## src/rtl/tick_gen_multi.sv

```systemverilog
// tick_gen_multi: N-channel periodic enable generator.
// Each channel counts through a runtime-loadable divisor and emits a one-cycle
// registered tick when its counter is at zero. A channel can run periodically or
// fire a single tick and then wait to be re-armed. One shared sync_clr restarts
// every channel in phase.
module tick_gen_multi #(
  parameter int                    N_CH     = 3,
  parameter int                    CNT_W    = 24,
  parameter logic [N_CH*CNT_W-1:0] DIV_INIT = {N_CH{CNT_W'(2)}},
  parameter int                    SEL_W    = (N_CH > 1) ? $clog2(N_CH) : 1
) (
  input  logic             clk,
  input  logic             rst_n,
  input  logic [N_CH-1:0]  ch_en,
  input  logic [N_CH-1:0]  oneshot,
  input  logic             sync_clr,
  input  logic             div_wr,
  input  logic [SEL_W-1:0] div_sel,
  input  logic [CNT_W-1:0] div_wdata,
  output logic [N_CH-1:0]  tick,
  output logic [N_CH-1:0]  armed
);

  logic [CNT_W-1:0] div_q  [N_CH];
  logic [CNT_W-1:0] cnt_q  [N_CH];
  logic [CNT_W-1:0] de     [N_CH];
  logic [N_CH-1:0]  wr_hit;
  logic [N_CH-1:0]  restart;
  logic [N_CH-1:0]  at_zero;
  logic [N_CH-1:0]  at_wrap;

  // Per-channel decode: effective divisor (0 behaves as 1), write hit, restart and counter flags.
  // A div_sel beyond the last channel matches no channel, so such a write is ignored.
  always_comb begin
    for (int i = 0; i < N_CH; i++) begin
      de[i]      = (div_q[i] == '0) ? CNT_W'(1) : div_q[i];
      wr_hit[i]  = div_wr && (div_sel == SEL_W'(i));
      restart[i] = sync_clr || !ch_en[i] || wr_hit[i];
      at_zero[i] = (cnt_q[i] == '0);
      at_wrap[i] = (cnt_q[i] >= de[i] - CNT_W'(1));
    end
  end

  // Divisor registers: loaded from DIV_INIT on reset, updated by a div_wr to the channel
  // even when the same edge also restarts or idles that channel.
  always_ff @(posedge clk or negedge rst_n) begin
    if (!rst_n) begin
      for (int i = 0; i < N_CH; i++) begin
        div_q[i] <= DIV_INIT[i*CNT_W +: CNT_W];
      end
    end else begin
      for (int i = 0; i < N_CH; i++) begin
        if (wr_hit[i]) begin
          div_q[i] <= div_wdata;
        end
      end
    end
  end

  // Counter, tick and armed state per channel. Restart (sync_clr, idle, divisor write)
  // wins; a disarmed one-shot holds its count; otherwise the counter wraps with >= so a
  // counter that is somehow above a shrunk divisor still wraps instead of running away.
  always_ff @(posedge clk or negedge rst_n) begin
    if (!rst_n) begin
      for (int i = 0; i < N_CH; i++) begin
        cnt_q[i] <= '0;
      end
      tick  <= '0;
      armed <= '1;
    end else begin
      for (int i = 0; i < N_CH; i++) begin
        if (restart[i]) begin
          cnt_q[i] <= '0;
          tick[i]  <= 1'b0;
          armed[i] <= 1'b1;
        end else if (!armed[i]) begin
          tick[i] <= 1'b0;
          if (!oneshot[i]) begin
            armed[i] <= 1'b1;
          end
        end else begin
          tick[i]  <= at_zero[i];
          cnt_q[i] <= at_wrap[i] ? '0 : cnt_q[i] + CNT_W'(1);
          if (oneshot[i] && at_zero[i]) begin
            armed[i] <= 1'b0;
          end
        end
      end
    end
  end

endmodule

```

## config.mk

```make
export PLATFORM = ihp-sg13g2
export DESIGN_NAME = tick_gen_multi
export DESIGN_NICKNAME = d
export VERILOG_FILES = /design/src/rtl/tick_gen_multi.sv
export SDC_FILE = /design/constraint.sdc
export NUM_CORES = 1
export LEC_CHECK = 0
export BUFFER_PORTS_ARGS = -buffer_cell sg13g2_buf_2
export CAP_MARGIN = 20
export CORE_ASPECT_RATIO = 1.5
export CORE_MARGIN = 20
export CORE_UTILIZATION = 55
export DETAILED_ROUTE_END_ITERATION = 10
export GPL_ROUTABILITY_DRIVEN = 0
export GPL_TIMING_DRIVEN = 1
export PLACE_DENSITY = 0.82
export SYNTH_ARGS = -nofsm -noshare
export SYNTH_HDL_FRONTEND = slang
export SYNTH_SLANG_ARGS = --single-unit
```

## constraint.sdc

```tcl
create_clock -name clk -period 2.9 [get_ports clk]
set_input_delay 0.87 -clock clk [delete_from_list [all_inputs] [get_ports clk]]
set_output_delay 0.87 -clock clk [all_outputs]
set_load 0.02 [all_outputs]
```

## ihp-sg13g2_excerpts/config.mk

```make
# From ihp-sg13g2/config.mk (excerpt)
# The design's config.mk overrides what is set with ?=.
export DONT_USE_CELLS += \
sg13g2_lgcp_1 \
sg13g2_sighold \
sg13g2_slgcp_1 \
sg13g2_dfrbp_2
export MIN_ROUTING_LAYER    ?= Metal2
export MAX_ROUTING_LAYER    ?= Metal5
```

## ihp-sg13g2_excerpts/tech.lef

```lef
# From ihp-sg13g2/lef/sg13g2_tech.lef (excerpt)
LAYER Metal2
  TYPE ROUTING ;
  DIRECTION VERTICAL ;
  PITCH 0.48 ;
  WIDTH 0.20 ;
END Metal2
LAYER Metal3
  TYPE ROUTING ;
  DIRECTION HORIZONTAL ;
  PITCH 0.42 ;
  WIDTH 0.20 ;
END Metal3
LAYER Metal4
  TYPE ROUTING ;
  DIRECTION VERTICAL ;
  PITCH 0.48 ;
  WIDTH 0.20 ;
END Metal4
LAYER Metal5
  TYPE ROUTING ;
  DIRECTION HORIZONTAL ;
  PITCH 0.42 ;
  WIDTH 0.20 ;
END Metal5
# From ihp-sg13g2/lef/sg13g2_stdcell.lef (excerpt)
SITE CoreSite
  CLASS CORE ;
  SIZE 0.48 BY 3.78 ;
END CoreSite
```

## ihp-sg13g2_excerpts/setRC.tcl

```tcl
# From ihp-sg13g2/setRC.tcl (excerpt)
# Resistance in kohm and capacitance in pF, per um of wire. Final timing uses extracted values instead.
set_layer_rc -layer Metal2 -resistance 2.53519E-03 -capacitance 1.69121E-04
set_layer_rc -layer Metal3 -resistance 1.54329E-03 -capacitance 1.82832E-04
set_layer_rc -layer Metal4 -resistance 6.31424E-04 -capacitance 1.66454E-04
set_layer_rc -layer Metal5 -resistance 6.84051E-04 -capacitance 8.57431E-05
set_wire_rc -signal -resistance 2.07259E-03 -capacitance 1.73072E-04
set_wire_rc -clock -resistance 2.48603E-03 -capacitance 1.44812E-04
```

## ihp-sg13g2_excerpts/cells.lib

```liberty
/* An excerpt, not the whole library; the values are those that the flow read. Cells: for some kinds
   of gate, the type with the most instances after synthesis of the first run. Some cells of the
   worst setup path after synthesis of the first run are included. Some of that path's arcs have
   their delay table, with only the index points near the path's slews and loads. Of an arc's
   conditions, only those that set its delay on the path are kept. Everything else is left out. */
/* ihp-sg13g2/lib/sg13g2_stdcell_typ_1p20V_25C.lib */
library (sg13g2_stdcell_typ_1p20V_25C) {
  delay_model : table_lookup;
  capacitive_load_unit (1,pf);
  leakage_power_unit : "1pW";
  time_unit : "1ns";
  voltage_unit : "1V";
  nom_temperature : 25;
  nom_voltage : 1.2;
  operating_conditions (sg13g2_stdcell_typ_1p20V_25C) {
    process : 1;
    temperature : 25;
    voltage : 1.2;
  }
  lu_table_template (TIMING_DELAY_7x7ds1) {
    variable_1 : input_net_transition;
    variable_2 : total_output_net_capacitance;
  }
  cell (sg13g2_a21o_2) {
    area : 14.5152;
    pin (X) {
      direction : "output";
      function : "((A1*A2)+B1)";
      timing () {
        related_pin : "A2";
        timing_sense : positive_unate;
        timing_type : combinational;
        when : "!B1";
        cell_fall (TIMING_DELAY_7x7ds1) {
          index_1 ("0.0186, 0.0966");
          index_2 ("0.001, 0.0468");
          values ( \
            "0.125686, 0.20309", \
            "0.157745, 0.235208" \
          );
        }
      }
    }
    pin (A1) {
      direction : "input";
      capacitance : 0.00289873;
    }
    pin (A2) {
      direction : "input";
      capacitance : 0.00289238;
    }
    pin (B1) {
      direction : "input";
      capacitance : 0.00274853;
    }
  }
  cell (sg13g2_buf_1) {
    area : 7.2576;
    cell_leakage_power : 110.317;
    pin (X) {
      direction : "output";
      function : "A";
    }
    pin (A) {
      direction : "input";
      capacitance : 0.00226339;
    }
  }
  cell (sg13g2_buf_16) {
    area : 45.36;
    pin (X) {
      direction : "output";
      function : "A";
      timing () {
        related_pin : "A";
        timing_sense : positive_unate;
        timing_type : combinational;
        cell_fall (TIMING_DELAY_7x7ds1) {
          index_1 ("0.0186, 0.0966, 0.174");
          index_2 ("0.001, 0.3744");
          values ( \
            "0.0631229, 0.12956", \
            "0.100157, 0.167888", \
            "0.124746, 0.194519" \
          );
        }
      }
    }
    pin (A) {
      direction : "input";
      capacitance : 0.0170499;
    }
  }
  cell (sg13g2_dfrbpq_1) {
    area : 48.9888;
    cell_leakage_power : 510.516;
    pin (Q) {
      direction : "output";
      function : "IQ";
      timing () {
        related_pin : "CLK";
        timing_sense : non_unate;
        timing_type : rising_edge;
        cell_fall (TIMING_DELAY_7x7ds1) {
          index_1 ("0.0186, 0.0966");
          index_2 ("0.001, 0.0234");
          values ( \
            "0.154285, 0.209118", \
            "0.191894, 0.246853" \
          );
        }
      }
    }
    pin (CLK) {
      direction : "input";
      capacitance : 0.00276968;
    }
    pin (D) {
      direction : "input";
      capacitance : 0.00141962;
    }
    pin (RESET_B) {
      direction : "input";
      capacitance : 0.00508666;
    }
    ff (IQ,IQN) {
      clear : "RESET_B'";
      clocked_on : "CLK";
      next_state : "D";
    }
  }
  cell (sg13g2_mux2_1) {
    area : 18.144;
    cell_leakage_power : 246.339;
    pin (X) {
      direction : "output";
      function : "(!S*A0)+(S*A1)";
    }
    pin (A0) {
      direction : "input";
      capacitance : 0.00278055;
    }
    pin (A1) {
      direction : "input";
      capacitance : 0.00288461;
    }
    pin (S) {
      direction : "input";
      capacitance : 0.00505031;
    }
  }
  cell (sg13g2_nand2_1) {
    area : 7.2576;
    cell_leakage_power : 81.2456;
    pin (Y) {
      direction : "output";
      function : "!(A*B)";
    }
    pin (A) {
      direction : "input";
      capacitance : 0.00288593;
    }
    pin (B) {
      direction : "input";
      capacitance : 0.00297812;
    }
  }
  cell (sg13g2_nand3_1) {
    area : 9.072;
    pin (Y) {
      direction : "output";
      function : "!(A*B*C)";
      timing () {
        related_pin : "B";
        timing_sense : negative_unate;
        timing_type : combinational;
        cell_fall (TIMING_DELAY_7x7ds1) {
          index_1 ("0.174, 0.3294, 0.6408");
          index_2 ("0.001, 0.0234");
          values ( \
            "0.0964369, 0.254611", \
            "0.119542, 0.308527", \
            "0.151558, 0.395689" \
          );
        }
      }
    }
    pin (A) {
      direction : "input";
      capacitance : 0.00287977;
    }
    pin (B) {
      direction : "input";
      capacitance : 0.00300949;
    }
    pin (C) {
      direction : "input";
      capacitance : 0.00297917;
    }
  }
  cell (sg13g2_o21ai_1) {
    area : 9.072;
    cell_leakage_power : 126.64;
    pin (Y) {
      direction : "output";
      function : "!((A1+A2)*B1)";
      timing () {
        related_pin : "A1";
        timing_sense : negative_unate;
        timing_type : combinational;
        cell_rise (TIMING_DELAY_7x7ds1) {
          index_1 ("0.0186, 0.0966, 0.174");
          index_2 ("0.001, 0.0234");
          values ( \
            "0.0668415, 0.223627", \
            "0.0953483, 0.256032", \
            "0.113884, 0.283765" \
          );
        }
      }
    }
    pin (A1) {
      direction : "input";
      capacitance : 0.00337155;
    }
    pin (A2) {
      direction : "input";
      capacitance : 0.0033406;
    }
    pin (B1) {
      direction : "input";
      capacitance : 0.00320963;
    }
  }
  cell (sg13g2_or4_1) {
    area : 14.5152;
    pin (X) {
      direction : "output";
      function : "(A+B+C+D)";
      timing () {
        related_pin : "B";
        timing_sense : positive_unate;
        timing_type : combinational;
        cell_fall (TIMING_DELAY_7x7ds1) {
          index_1 ("0.0186, 0.0966");
          index_2 ("0.001, 0.0234, 0.039");
          values ( \
            "0.181325, 0.268258, 0.309495", \
            "0.207851, 0.294941, 0.336359" \
          );
        }
      }
    }
    pin (A) {
      direction : "input";
      capacitance : 0.00258785;
    }
    pin (B) {
      direction : "input";
      capacitance : 0.00249715;
    }
    pin (C) {
      direction : "input";
      capacitance : 0.00246439;
    }
    pin (D) {
      direction : "input";
      capacitance : 0.00238229;
    }
  }
}
```

Word level (Yosys, flattened, before mapping)
Cells that the tools add are included.
W data, S select, Z words.
{"block": "op_classes", "addsub": 6, "n_lt_le_gt_ge": 3, "eq_ne": 2, "mux": 30, "n_reduce_logical": 25}
{"op": "$mux W24", "count": 12}
{"op": "$logic_not A24 Y1", "count": 6}
{"op": "$add A24 B1 Y24 const B", "count": 3}
{"op": "$ge A24 B24 Y1", "count": 3}
{"op": "$sub A24 B1 Y24 const B", "count": 3}
{"op": "$mux W1", "count": 18}
{"op": "$logic_and A1 B1 Y1", "count": 6}
{"op": "$logic_or A1 B1 Y1", "count": 6}
{"op": "$reduce_bool A2 Y1", "count": 3}
{"op": "$logic_not A1 Y1", "count": 3}
{"op": "$eq A2 B1 Y1 const B", "count": 1}
{"op": "$eq A2 B2 Y1 const B", "count": 1}
{"op": "$logic_not A2 Y1", "count": 1}
{"block": "totals", "ff_bits": 150, "input_bits": 36, "out_inout_bits": 6, "wordCells": 74}

Depth between registers and ports, before layout
Gate-level depths: netlist of the first run.
{"block": "logic_depth", "ltp_word": 7, "mapped_depth": 18, "mapped_depth_nobuf": 12}

Worst setup path before layout of the first run
Ideal clock, no wire load.
{"block": "synth_timing", "path_type": "register to register", "from": "register div_q[7] in the netlist's numbering", "to": "register cnt_q[16] in the netlist's numbering", "setup_time_ns": 0.117, "arrival_ns": 2.188, "t_required_ns": 2.783, "setup_slack_ns": 0.595, "stages_incl_launch_ff": 19, "n_path_buf": 6, "period_less_slack_ns": 2.305, "path_cell_list": "dfrbpq_1 buf_16 nor4_2 nand3_1 buf_4 or4_1 buf_4 or2_2 buf_8 mux2_1 o21ai_1 a21oi_1 nand3b_1 or4_1 a21o_2 buf_8 buf_16 o21ai_1 a21o_1"}
{"block": "synth_via", "elab_chain_cells": 7}
{"element": "start: declaration", "line": "24", "source": "logic [CNT_W-1:0] div_q [N_CH];"}
{"element": "start signal: indexed assignment", "line": "49", "source": "div_q[i] <= DIV_INIT[i*CNT_W +: CNT_W];"}
{"element": "start signal: indexed assignment", "line": "54", "source": "div_q[i] <= div_wdata;"}
{"element": "$logic_not A24 Y1", "line": "36", "source": "de[i] = (div_q[i] == '0) ? CNT_W'(1) : div_q[i];"}
{"element": "$mux W24 *", "line": "36"}
{"element": "$sub A24 B1 Y24 *", "line": "40", "source": "at_wrap[i] = (cnt_q[i] >= de[i] - CNT_W'(1));"}
{"element": "$ge A24 B24 Y1 *", "line": "40"}
{"element": "$mux W24 *", "line": "83", "source": "cnt_q[i] <= at_wrap[i] ? '0 : cnt_q[i] + CNT_W'(1);"}
{"element": "$mux W24 *", "line": "76", "source": "end else if (!armed[i]) begin"}
{"element": "$mux W24 *", "line": "72", "source": "if (restart[i]) begin"}
{"element": "end signal: indexed assignment", "line": "83"}
{"element": "end: declaration", "line": "25", "source": "logic [CNT_W-1:0] cnt_q [N_CH];"}
Mark *: on every way between the ends. The rest lies on a longest branch, timed or not. The select of a mux whose other input is x is not followed.
A chain may end at the register's enable or synchronous reset.

Worst setup path in the final report of the first run
{"block": "layout_timing", "from": "register div_q[9] in the netlist's numbering", "to": "register cnt_q[22] in the netlist's numbering"}
Same word-level chain as after synthesis.

Cells and area after synthesis of the first run, for the excerpt's cell types
{"cell": "o21ai_1", "count": 174, "total_area_um2": 1578.5}
{"cell": "dfrbpq_1", "count": 150, "total_area_um2": 7348.3}
{"cell": "nand2_1", "count": 96, "total_area_um2": 696.7}
{"cell": "mux2_1", "count": 88, "total_area_um2": 1596.7}
{"cell": "buf_1", "count": 86, "total_area_um2": 624.2}
{"cell": "nand3_1", "count": 52, "total_area_um2": 471.7}
{"cell": "or4_1", "count": 8, "total_area_um2": 116.1}
{"cell": "buf_16", "count": 3, "total_area_um2": 136.1}
{"cell": "a21o_2", "count": 1, "total_area_um2": 14.5}
{"cell": "other types (32)", "count": 806, "total_area_um2": 8376.2}
{"cell": "all cells", "count": 1464, "total_area_um2": 20959.1}

Slew, load and delay along the worst setup path after synthesis of the first run
Ideal clock, no wire load.
{"block": "synth_path_start", "path_type": "register to register", "launch_clk_at_ns": 0.0000}
{"cell": "dfrbpq_1", "arc": "CLK to Q", "edge_in_out": "rise to fall", "in_slew_ns": 0.0000, "fanout": 1, "output_load_pF": 0.0168, "cell_delay_ns": 0.1839, "t_out_ns": 0.1839}
{"cell": "buf_16", "arc": "A to X", "edge_in_out": "fall to fall", "in_slew_ns": 0.0597, "fanout": 6, "output_load_pF": 0.0231, "cell_delay_ns": 0.0866, "t_out_ns": 0.2705}
{"cell": "nor4_2", "arc": "C to Y", "edge_in_out": "fall to rise", "in_slew_ns": 0.0217, "fanout": 5, "output_load_pF": 0.0148, "cell_delay_ns": 0.1754, "t_out_ns": 0.4458}
{"cell": "nand3_1", "arc": "B to Y", "edge_in_out": "rise to fall", "in_slew_ns": 0.1863, "fanout": 1, "output_load_pF": 0.0036, "cell_delay_ns": 0.1165, "t_out_ns": 0.5624}
{"cell": "buf_4", "arc": "A to X", "edge_in_out": "fall to fall", "in_slew_ns": 0.0747, "fanout": 5, "output_load_pF": 0.0169, "cell_delay_ns": 0.1005, "t_out_ns": 0.6629}
{"cell": "or4_1", "arc": "B to X", "edge_in_out": "fall to fall", "in_slew_ns": 0.0298, "fanout": 1, "output_load_pF": 0.0036, "cell_delay_ns": 0.1950, "t_out_ns": 0.8579}
{"cell": "buf_4", "arc": "A to X", "edge_in_out": "fall to fall", "in_slew_ns": 0.0438, "fanout": 4, "output_load_pF": 0.0133, "cell_delay_ns": 0.0831, "t_out_ns": 0.9410}
{"cell": "or2_2", "arc": "B to X", "edge_in_out": "fall to fall", "in_slew_ns": 0.0262, "fanout": 1, "output_load_pF": 0.0084, "cell_delay_ns": 0.1303, "t_out_ns": 1.0713}
{"cell": "buf_8", "arc": "A to X", "edge_in_out": "fall to fall", "in_slew_ns": 0.0412, "fanout": 6, "output_load_pF": 0.0189, "cell_delay_ns": 0.0801, "t_out_ns": 1.1514}
{"cell": "mux2_1", "arc": "S to X", "edge_in_out": "fall to rise", "in_slew_ns": 0.0234, "fanout": 1, "output_load_pF": 0.0035, "cell_delay_ns": 0.1254, "t_out_ns": 1.2768}
{"cell": "o21ai_1", "arc": "A2 to Y", "edge_in_out": "rise to fall", "in_slew_ns": 0.0350, "fanout": 1, "output_load_pF": 0.0028, "cell_delay_ns": 0.0520, "t_out_ns": 1.3289}
{"cell": "a21oi_1", "arc": "B1 to Y", "edge_in_out": "fall to rise", "in_slew_ns": 0.0378, "fanout": 2, "output_load_pF": 0.0060, "cell_delay_ns": 0.0815, "t_out_ns": 1.4104}
{"cell": "nand3b_1", "arc": "C to Y", "edge_in_out": "rise to fall", "in_slew_ns": 0.0794, "fanout": 1, "output_load_pF": 0.0024, "cell_delay_ns": 0.0886, "t_out_ns": 1.4990}
{"cell": "or4_1", "arc": "C to X", "edge_in_out": "fall to fall", "in_slew_ns": 0.0517, "fanout": 1, "output_load_pF": 0.0029, "cell_delay_ns": 0.1844, "t_out_ns": 1.6833}
{"cell": "a21o_2", "arc": "A2 to X", "edge_in_out": "fall to fall", "in_slew_ns": 0.0417, "fanout": 1, "output_load_pF": 0.0084, "cell_delay_ns": 0.1477, "t_out_ns": 1.8311}
{"cell": "buf_8", "arc": "A to X", "edge_in_out": "fall to fall", "in_slew_ns": 0.0391, "fanout": 5, "output_load_pF": 0.0536, "cell_delay_ns": 0.0914, "t_out_ns": 1.9225}
{"cell": "buf_16", "arc": "A to X", "edge_in_out": "fall to fall", "in_slew_ns": 0.0360, "fanout": 10, "output_load_pF": 0.0308, "cell_delay_ns": 0.0767, "t_out_ns": 1.9992}
{"cell": "o21ai_1", "arc": "A1 to Y", "edge_in_out": "fall to rise", "in_slew_ns": 0.0223, "fanout": 1, "output_load_pF": 0.0028, "cell_delay_ns": 0.0812, "t_out_ns": 2.0804}
{"cell": "a21o_1", "arc": "A2 to X", "edge_in_out": "rise to rise", "in_slew_ns": 0.0689, "fanout": 1, "output_load_pF": 0.0014, "cell_delay_ns": 0.1074, "t_out_ns": 2.1878}
{"block": "synth_capture", "arrival_ns": 2.1878, "t_required_ns": 2.7830, "setup_slack_ns": 0.5952}

==> impl_results.md, run 1 <==
* Hold Path Stages at 1
* Slew headroom at 82.51%
* Post-synthesis cell type count at 41
* RSZ-0062 raised after global routing: no
* Die area at 55650 um^2
* Post-DP HPWL at 31990 um
* Area Growth Syn to Fin at 4.562%
* R2r startpoint: div_q[9]
* R2R depth at 14
* WP data arrival at 2930 ps
* Die span in x at 199.4 um
* R2r endpoint: cnt_q[22]
* Remaining antenna violation count at 0
* Seq/Total Area, Yosys at 35.06%
* Kind of critical path: reg2reg
* Core area at 37240 um^2
* Detailed Route Iter0 Violations at 942
* Syn Std Cell Area at 20960 um^2
* Status: finished, violations left
* Ys Warns at 1
* Drt drc at 0
* Die height at 279.1 um
* Crit-path max FO at 7
* Fin Setup TNS at 0 ps
* Pins over their fanout limit at 1
* Clock root buffer: buf_8
* WHS Endpoint: tick[2]
* Layout cell share with drive strength beyond 1 at 7.855%
* Drt pass-1 iters at 5
* H-Tree Depth at 5
* Final Hold Fails at 0
* Gr usage total at 9.901%
* Post-Place Cells at 1454
* Fin crit share at 92.26%
* Worst slew pin tran at 438.5 ps
* Violated checks: max-fanout violations
* Diodes inserted at 0
* Finished Layout Cells at 1515
* CP Capture Type: flop
* Final core utilization at 58.86%
* Port bufs at 41
* Largest net degree at the start of global routing at 17
* Total number of vias at 10970
* Fin crit period at 2675 ps
* Antenna violations before repair at 0
* Worst R2R Setup Slack at 220 ps
* Skew final at 10.60 ps
* Synthesized flop and latch total at 150
* Maximum vdd drop at 5.658 mV
* Mean Syn Cell Area at 14.32 um^2
* Lkg Pwr at 1.087 uW
* CTS buffer count at 49
* TAP cells at 0
* Starting Density at 56.29%
* Post-CTS Hold Fix Bufs at 0
* Final Max Slew Viols at 0
* Req. time, crit path at 3160 ps
* Pwr Density at 290.9 nW/um^2
* Main flop type after synthesis: dfrbpq_1
* I/O pin count at 42
* First-pass GRT wire length at 64760 um
* Worst min path class: reg2reg
* Routed wire length at 41590 um
* Global route total overflow at 0
* Maximum buffer depth of the clock tree at 3
* Worst Hold Launch: armed[2]
* Syn_nets at 1500
* DR WL/cell at 27.45 um
* CTS tree: done
* # rows at 62
* Vias in the first global route at 9744
* Startpoint class of the critical path: flop
* Peak Freq at 0.3738 GHz
* Clk pin slew, worst setup/hold paths at 30 ps
* Nets@finish at 1543
* Drt via density at 7.241
* Clock Sink Count at 150
* Clock Latency Late Sink at 380 ps
* Cells after synthesis at 1464
* Hold WS at 289.6 ps
* Maxcap violations at 0
* Endpoints failing setup at 0
-- cells in the final DEF, fill, tap and decap left out, drive strengths merged, types with 29 or more instances in the layout --
master / n
a21o: 56
nor4: 45
a21oi: 81
and2: 51
nor2: 86
nor2b: 42
inv: 89
nand2b: 46
nand2: 97
nor3: 54
buf: 200
xnor2: 29
mux2: 89
nand3: 52
o21ai: 174
dfrbpq: 150
-- synthesized netlist by cell type (3+ instances only) --
library cell	number	area, um^2
buf_8	22	518.9
and3_1	17	215.9
nor3_2	4	65.32
a21o_1	55	698.5
xor2_1	12	174.2
nor3_1	50	453.6
buf_4	13	188.7
nor4_1	38	413.7
a22oi_1	23	249.5
a221oi_1	27	391.9
nand4_1	26	283.0
inv_1	77	419.1
nand2_1	96	696.7
nor2b_1	41	372.0
mux2_1	88	1597
nand2b_1	46	417.3
buf_2	35	317.5
dfrbpq_1	150	7348
nor2_1	84	609.6
o21ai_1	174	1579
nor4_2	7	152.4
or2_2	4	43.55
buf_16	3	136.1
or4_1	8	116.1
nand3_1	52	471.7
or2_1	18	163.3
nand3b_1	16	203.2
and4_1	15	217.7
buf_1	86	624.2
or3_1	7	88.91
and2_1	51	462.7
a21oi_1	80	725.8
xnor2_1	29	420.9
-- state kept, by name (all words and copies together) (netlist names) --
signal and cells:
cnt_q 72, div_q 72, armed 3, tick 3
-- worst max path at each step --
| stage | from | endpoint | cells past startpoint | slack (ps) |
|---|---|---|---|---|
| floorplan | div_q[7] | cnt_q[16] | 18 | 600 |
| global placement | div_q[33] | cnt_q[28] | 15 | 340 |
| detailed placement | div_q[27] | cnt_q[43] | 16 | 230 |
| CTS | div_q[25] | cnt_q[43] | 16 | 160 |
| global route | div_q[65] | cnt_q[49] | 14 | 20 |
| finish | div_q[9] | cnt_q[22] | 14 | 220 |
-- critical path, cell delays in order, from the launching register on --
cell      delay, ps
dfrbpq_1        220
nor4_2          260
nand3_1         290
or4_1           310
or2_2           190
mux2_1          150
o21ai_1          60
a21oi_1         120
nand3b_1        110
or4_1           190
a21o_2          180
buf_1           140
buf_1           120
o21ai_1         110
mux2_1          110
-- per-stage QoR --
stage                     setup slack [ps]  power [uW]  instance area, um^2
after floorplan                      595.2        3843                20960
after global placement               337.8        3937                20330
after detailed placement             226.2        3963                20330
after CTS                            159.7        6368                21890
after global routing                 16.54        6582                21920
final                                224.5        6375                21920
-- power by group --
group	total (uW)	switching (uW)	internal (uW)
Sequential	3220	192	3030
Combinational	743	396	347
Clock	2410	762	1650
Total	6380	1350	5020
-- area by class of cell --
type / instances / area (um^2)
fill: 1963 / 15320
multi-input combinational: 1076 / 11400
sequential: 150 / 7348
clock buffer: 49 / 1504
timing repair buffer: 151 / 1176
inverter: 79 / 433.6
clock inverter: 10 / 54.43
-- per-layer routing --
| layer | wire [um] | up-vias | track usage, % |
|---|---|---|---|
| Metal5 | 52 | - | 0 |
| Metal4 | 3576 | 10 | 0.6134 |
| Metal3 | 15010 | 564 | 12.49 |
| Metal2 | 22950 | 5088 | 28.35 |
| Metal1 | - | 5308 | - |
-- cell families after synthesis --
family,after synthesis,share of synthesized area [%]
AND/OR/NAND/NOR,585,26.27
buffers and inverters,238,10.59
flip-flops,150,35.06
AO/OA/AOI/OAI,361,17.53
XOR/XNOR,41,2.839
multiplexers,89,7.713
-- what timing repair did --
action | in CTS | in global routing
setup buffers | 0 | 2
gates resized for setup | 0 | 1
endpoints found under the setup margin | 0 | 21
Power figures use the tool's default switching activity.
==> inputs of run 2 (changes only) <==
- CORE_ASPECT_RATIO: 1.5 -> default
- CORE_MARGIN: 20 -> default
==> run 2 against run 1 <==
  * The run still ends with max-fanout violations unresolved
  * Core utilization decreased by 0.69 points
  * Critical path type unchanged
  * Critical endpoint is now cnt_q[38]
  * Clock-buffer cell count unchanged
  * Die area decreased by 4.8%
  * Sequential cell count stayed put
  * Combinational power down 1%
  * Setup slack got worse by 30 ps
==> impl_results.md, run 2 (synthesized netlist as in run 1, its figures left out) <==
* Crit. Startpoint: div_q[25] (was div_q[9])
* Pins over their fanout limit at 1 (unchanged)
* Post-DP Area at 20270 um^2 (was 20330 um^2)
* Req. time, crit path at 3150 ps (was 3160 ps)
* Post-CTS Hold Fix Bufs at 0 (unchanged)
* WP data arrival at 2960 ps (was 2930 ps)
* Port bufs at 41 (unchanged)
* Most frequent cells in the layout: o21ai_1 (174), dfrbpq_1 (150), buf_1 (97) (was o21ai_1 (174), dfrbpq_1 (150), buf_1 (107))
* Drt via density at 7.027 (was 7.241)
* Worst min path class: reg2reg (unchanged)
* Most common cell after layout, fill and taps aside: o21ai_1 (unchanged)
* # rows at 51 (was 62)
* End of the critical path: cnt_q[38] (was cnt_q[22])
* Starting Density at 55.79% (was 56.29%)
* Fin crit period at 2705 ps (was 2675 ps)
* R2r startpoint: div_q[25] (was div_q[9])
* Clk pin slew, worst setup/hold paths at 30 ps (about the same)
* Worst slew pin tran at 348.5 ps (was 438.5 ps)
* Die height at 230.2 um (was 279.1 um)
* Antenna violations before repair at 0 (unchanged)
* Maximum buffer depth of the clock tree at 3 (unchanged)
* Post-DP HPWL at 30360 um (was 31990 um)
* Stages on the worst setup path at 15 (was 14)
* Final Cell Area at 21850 um^2 (was 21920 um^2)
* Clock Latency Late Sink at 370 ps (was 380 ps)
* I/O pin count at 42 (unchanged)
* Startpoint class of the critical path: flop (unchanged)
* Crit-path max FO at 8 (was 7)
* CP max stage cell: nor4_1 (was or4_1)
* Routed wire length at 39890 um (was 41590 um)
* Core area at 37570 um^2 (was 37240 um^2)
* Peak Freq at 0.3696 GHz (was 0.3738 GHz)
* Final Hold Fails at 0 (unchanged)
* Maxcap violations at 0 (unchanged)
* Fin Setup TNS at 0 ps (unchanged)
* Largest net degree at the start of global routing at 17 (unchanged)
* Cells along the critical path: nand2b_1 -> nor4_1 -> buf_1 -> and4_1 -> nand2_1 -> xnor2_1 -> mux2_1 -> o21ai_1 -> nor4_1 -> nand3_1 -> a22oi_1 -> buf_2 -> buf_1 -> o21ai_1 -> a21o_1 (was nor4_2 -> nand3_1 -> or4_1 -> or2_2 -> mux2_1 -> o21ai_1 -> a21oi_1 -> nand3b_1 -> or4_1 -> a21o_2 -> buf_1 -> buf_1 -> o21ai_1 -> mux2_1)
* Endpoints failing setup at 0 (unchanged)
* Diodes inserted at 0 (unchanged)
* Worst R2R Setup Slack at 190 ps (was 220 ps)
* Top Registers: cnt_q x72, div_q x72 (unchanged)
* CTS tree: done (unchanged)
* Slowest Stage Delay on Critical Path at 270 ps (was 310 ps)
* Status: finished, violations left (unchanged)
* Vias in the first global route at 10260 (was 9744)
* CTS buffer count at 49 (unchanged)
* DR WL Metal4 at 2206 um (was 3576 um)
* Area Growth Syn to Fin at 4.267% (was 4.562%)
* Total number of vias at 10590 (was 10970)
* Detailed Route Iter0 Violations at 798 (was 942)
* Remaining antenna violation count at 0 (unchanged)
* WP buf/inv at 3 (was 2)
* Maximum vdd drop at 7.505 mV (was 5.658 mV)
* TAP cells at 0 (unchanged)
* Die span in x at 230.2 um (was 199.4 um)
* Global route total overflow at 0 (unchanged)
* Nets@finish at 1535 (was 1543)
* Pwr Density at 290.7 nW/um^2 (was 290.9 nW/um^2)
* Kind of critical path: reg2reg (unchanged)
* Metal2 WL at 20700 um (was 22950 um)
* Clock root buffer: buf_8 (unchanged)
* Die area at 53000 um^2 (was 55650 um^2)
* Fin crit share at 93.29% (was 92.26%)
* Crit-path leading delay family: simple AND/OR/NAND/NOR gates (unchanged)
* R2R depth at 15 (was 14)
* Final Max Slew Viols at 0 (unchanged)
* Skew final at 7.096 ps (was 10.60 ps)
* Slew headroom at 86.10% (was 82.51%)
* Gr usage total at 10.09% (was 9.901%)
* First-pass GRT wire length at 64890 um (was 64760 um)
* Clock Sink Count at 150 (unchanged)
* Violated checks: max-fanout violations (unchanged)
* Lkg Pwr at 1.100 uW (was 1.087 uW)
* Layout cell share with drive strength beyond 1 at 7.963% (was 7.855%)
* Metal3 wire length at 16980 um (was 15010 um)
* DR WL/cell at 26.47 um (was 27.45 um)
* Max Used Layer: Metal5 (unchanged)
* H-Tree Depth at 5 (unchanged)
* Drt drc at 0 (unchanged)
* R2r endpoint: cnt_q[38] (was cnt_q[22])
* CP Capture Type: flop (unchanged)
* Drt pass-1 iters at 5 (unchanged)
-- run 2: cell count changes in the layout (fill, tap and decap cells not counted) --
cell,before,now
nor3_2,5,4
nor3_1,49,50
buf_2,44,46
buf_1,107,97
-- run 2: layer usage --
layer   global-route usage [%]  up-vias
Metal4                  0.1652        2
Metal1                       -     5300
Metal3                   15.24      395
Metal2                   26.04     4892
Metal5                       0        -
-- run 2: report_power, final --
| part | switching, uW | internal, uW |
|---|---|---|
| Combinational | 391 | 344 |
| Sequential | 186 | 3030 |
| Clock | 753 | 1650 |
| Total | 1330 | 5020 |
-- run 2: what timing repair did --
item | 4_1_cts | 5_1_grt
resized for setup | 0 | 0
setup buffers | 0 | 3
endpoints found under the setup margin | 0 | 20
-- run 2: per-stage QoR --
stage | cells | setup slack, ps | hold slack [ps] | power (uW) | utilization (%)
5_1_grt | 1507 | -21.51 | 302.7 | 6560 | 58.17
3_3_place_gp | 1445 | 289.9 | 286.1 | 3917 | 53.96
2_1_floorplan | 1464 | 595.2 | 261.1 | 3843 | -
6_report | 1507 | 194.5 | 289.3 | 6353 | 58.17
4_1_cts | 1504 | 177.7 | 288.0 | 6347 | 58.11
3_5_place_dp | 1445 | 215.7 | 283.1 | 3949 | 53.96
-- run 2: cell type report --
| type | count | area, um^2 |
|---|---|---|
| multi-input combinational | 1076 | 11390 |
| clock buffer | 49 | 1504 |
| inverter | 79 | 433.6 |
| timing repair buffer | 143 | 1121 |
| clock inverter | 10 | 54.43 |
| fill | 2032 | 15710 |
| sequential | 150 | 7348 |
-- run 2: worst reg2reg max path: cells and delay by family, from the launching register on --
family                    cells  stage delay (ps)
and+or+nand+nor               6             1240
muxes                         1              110
DFF                           1              220
xor gates and xnor gates      1              110
buffers and inverters         3              480
AOI/OAI and AO/OA             4              450
-- run 2: worst min path at each step --
stage               startpoint  endpoint  cells after the start
floorplan             armed[2]   tick[2]                      1
global placement      armed[2]   tick[2]                      1
detailed placement    armed[2]   tick[2]                      1
CTS                   armed[2]   tick[2]                      1
global route          armed[2]   tick[2]                      1
finish                armed[2]   tick[2]                      1
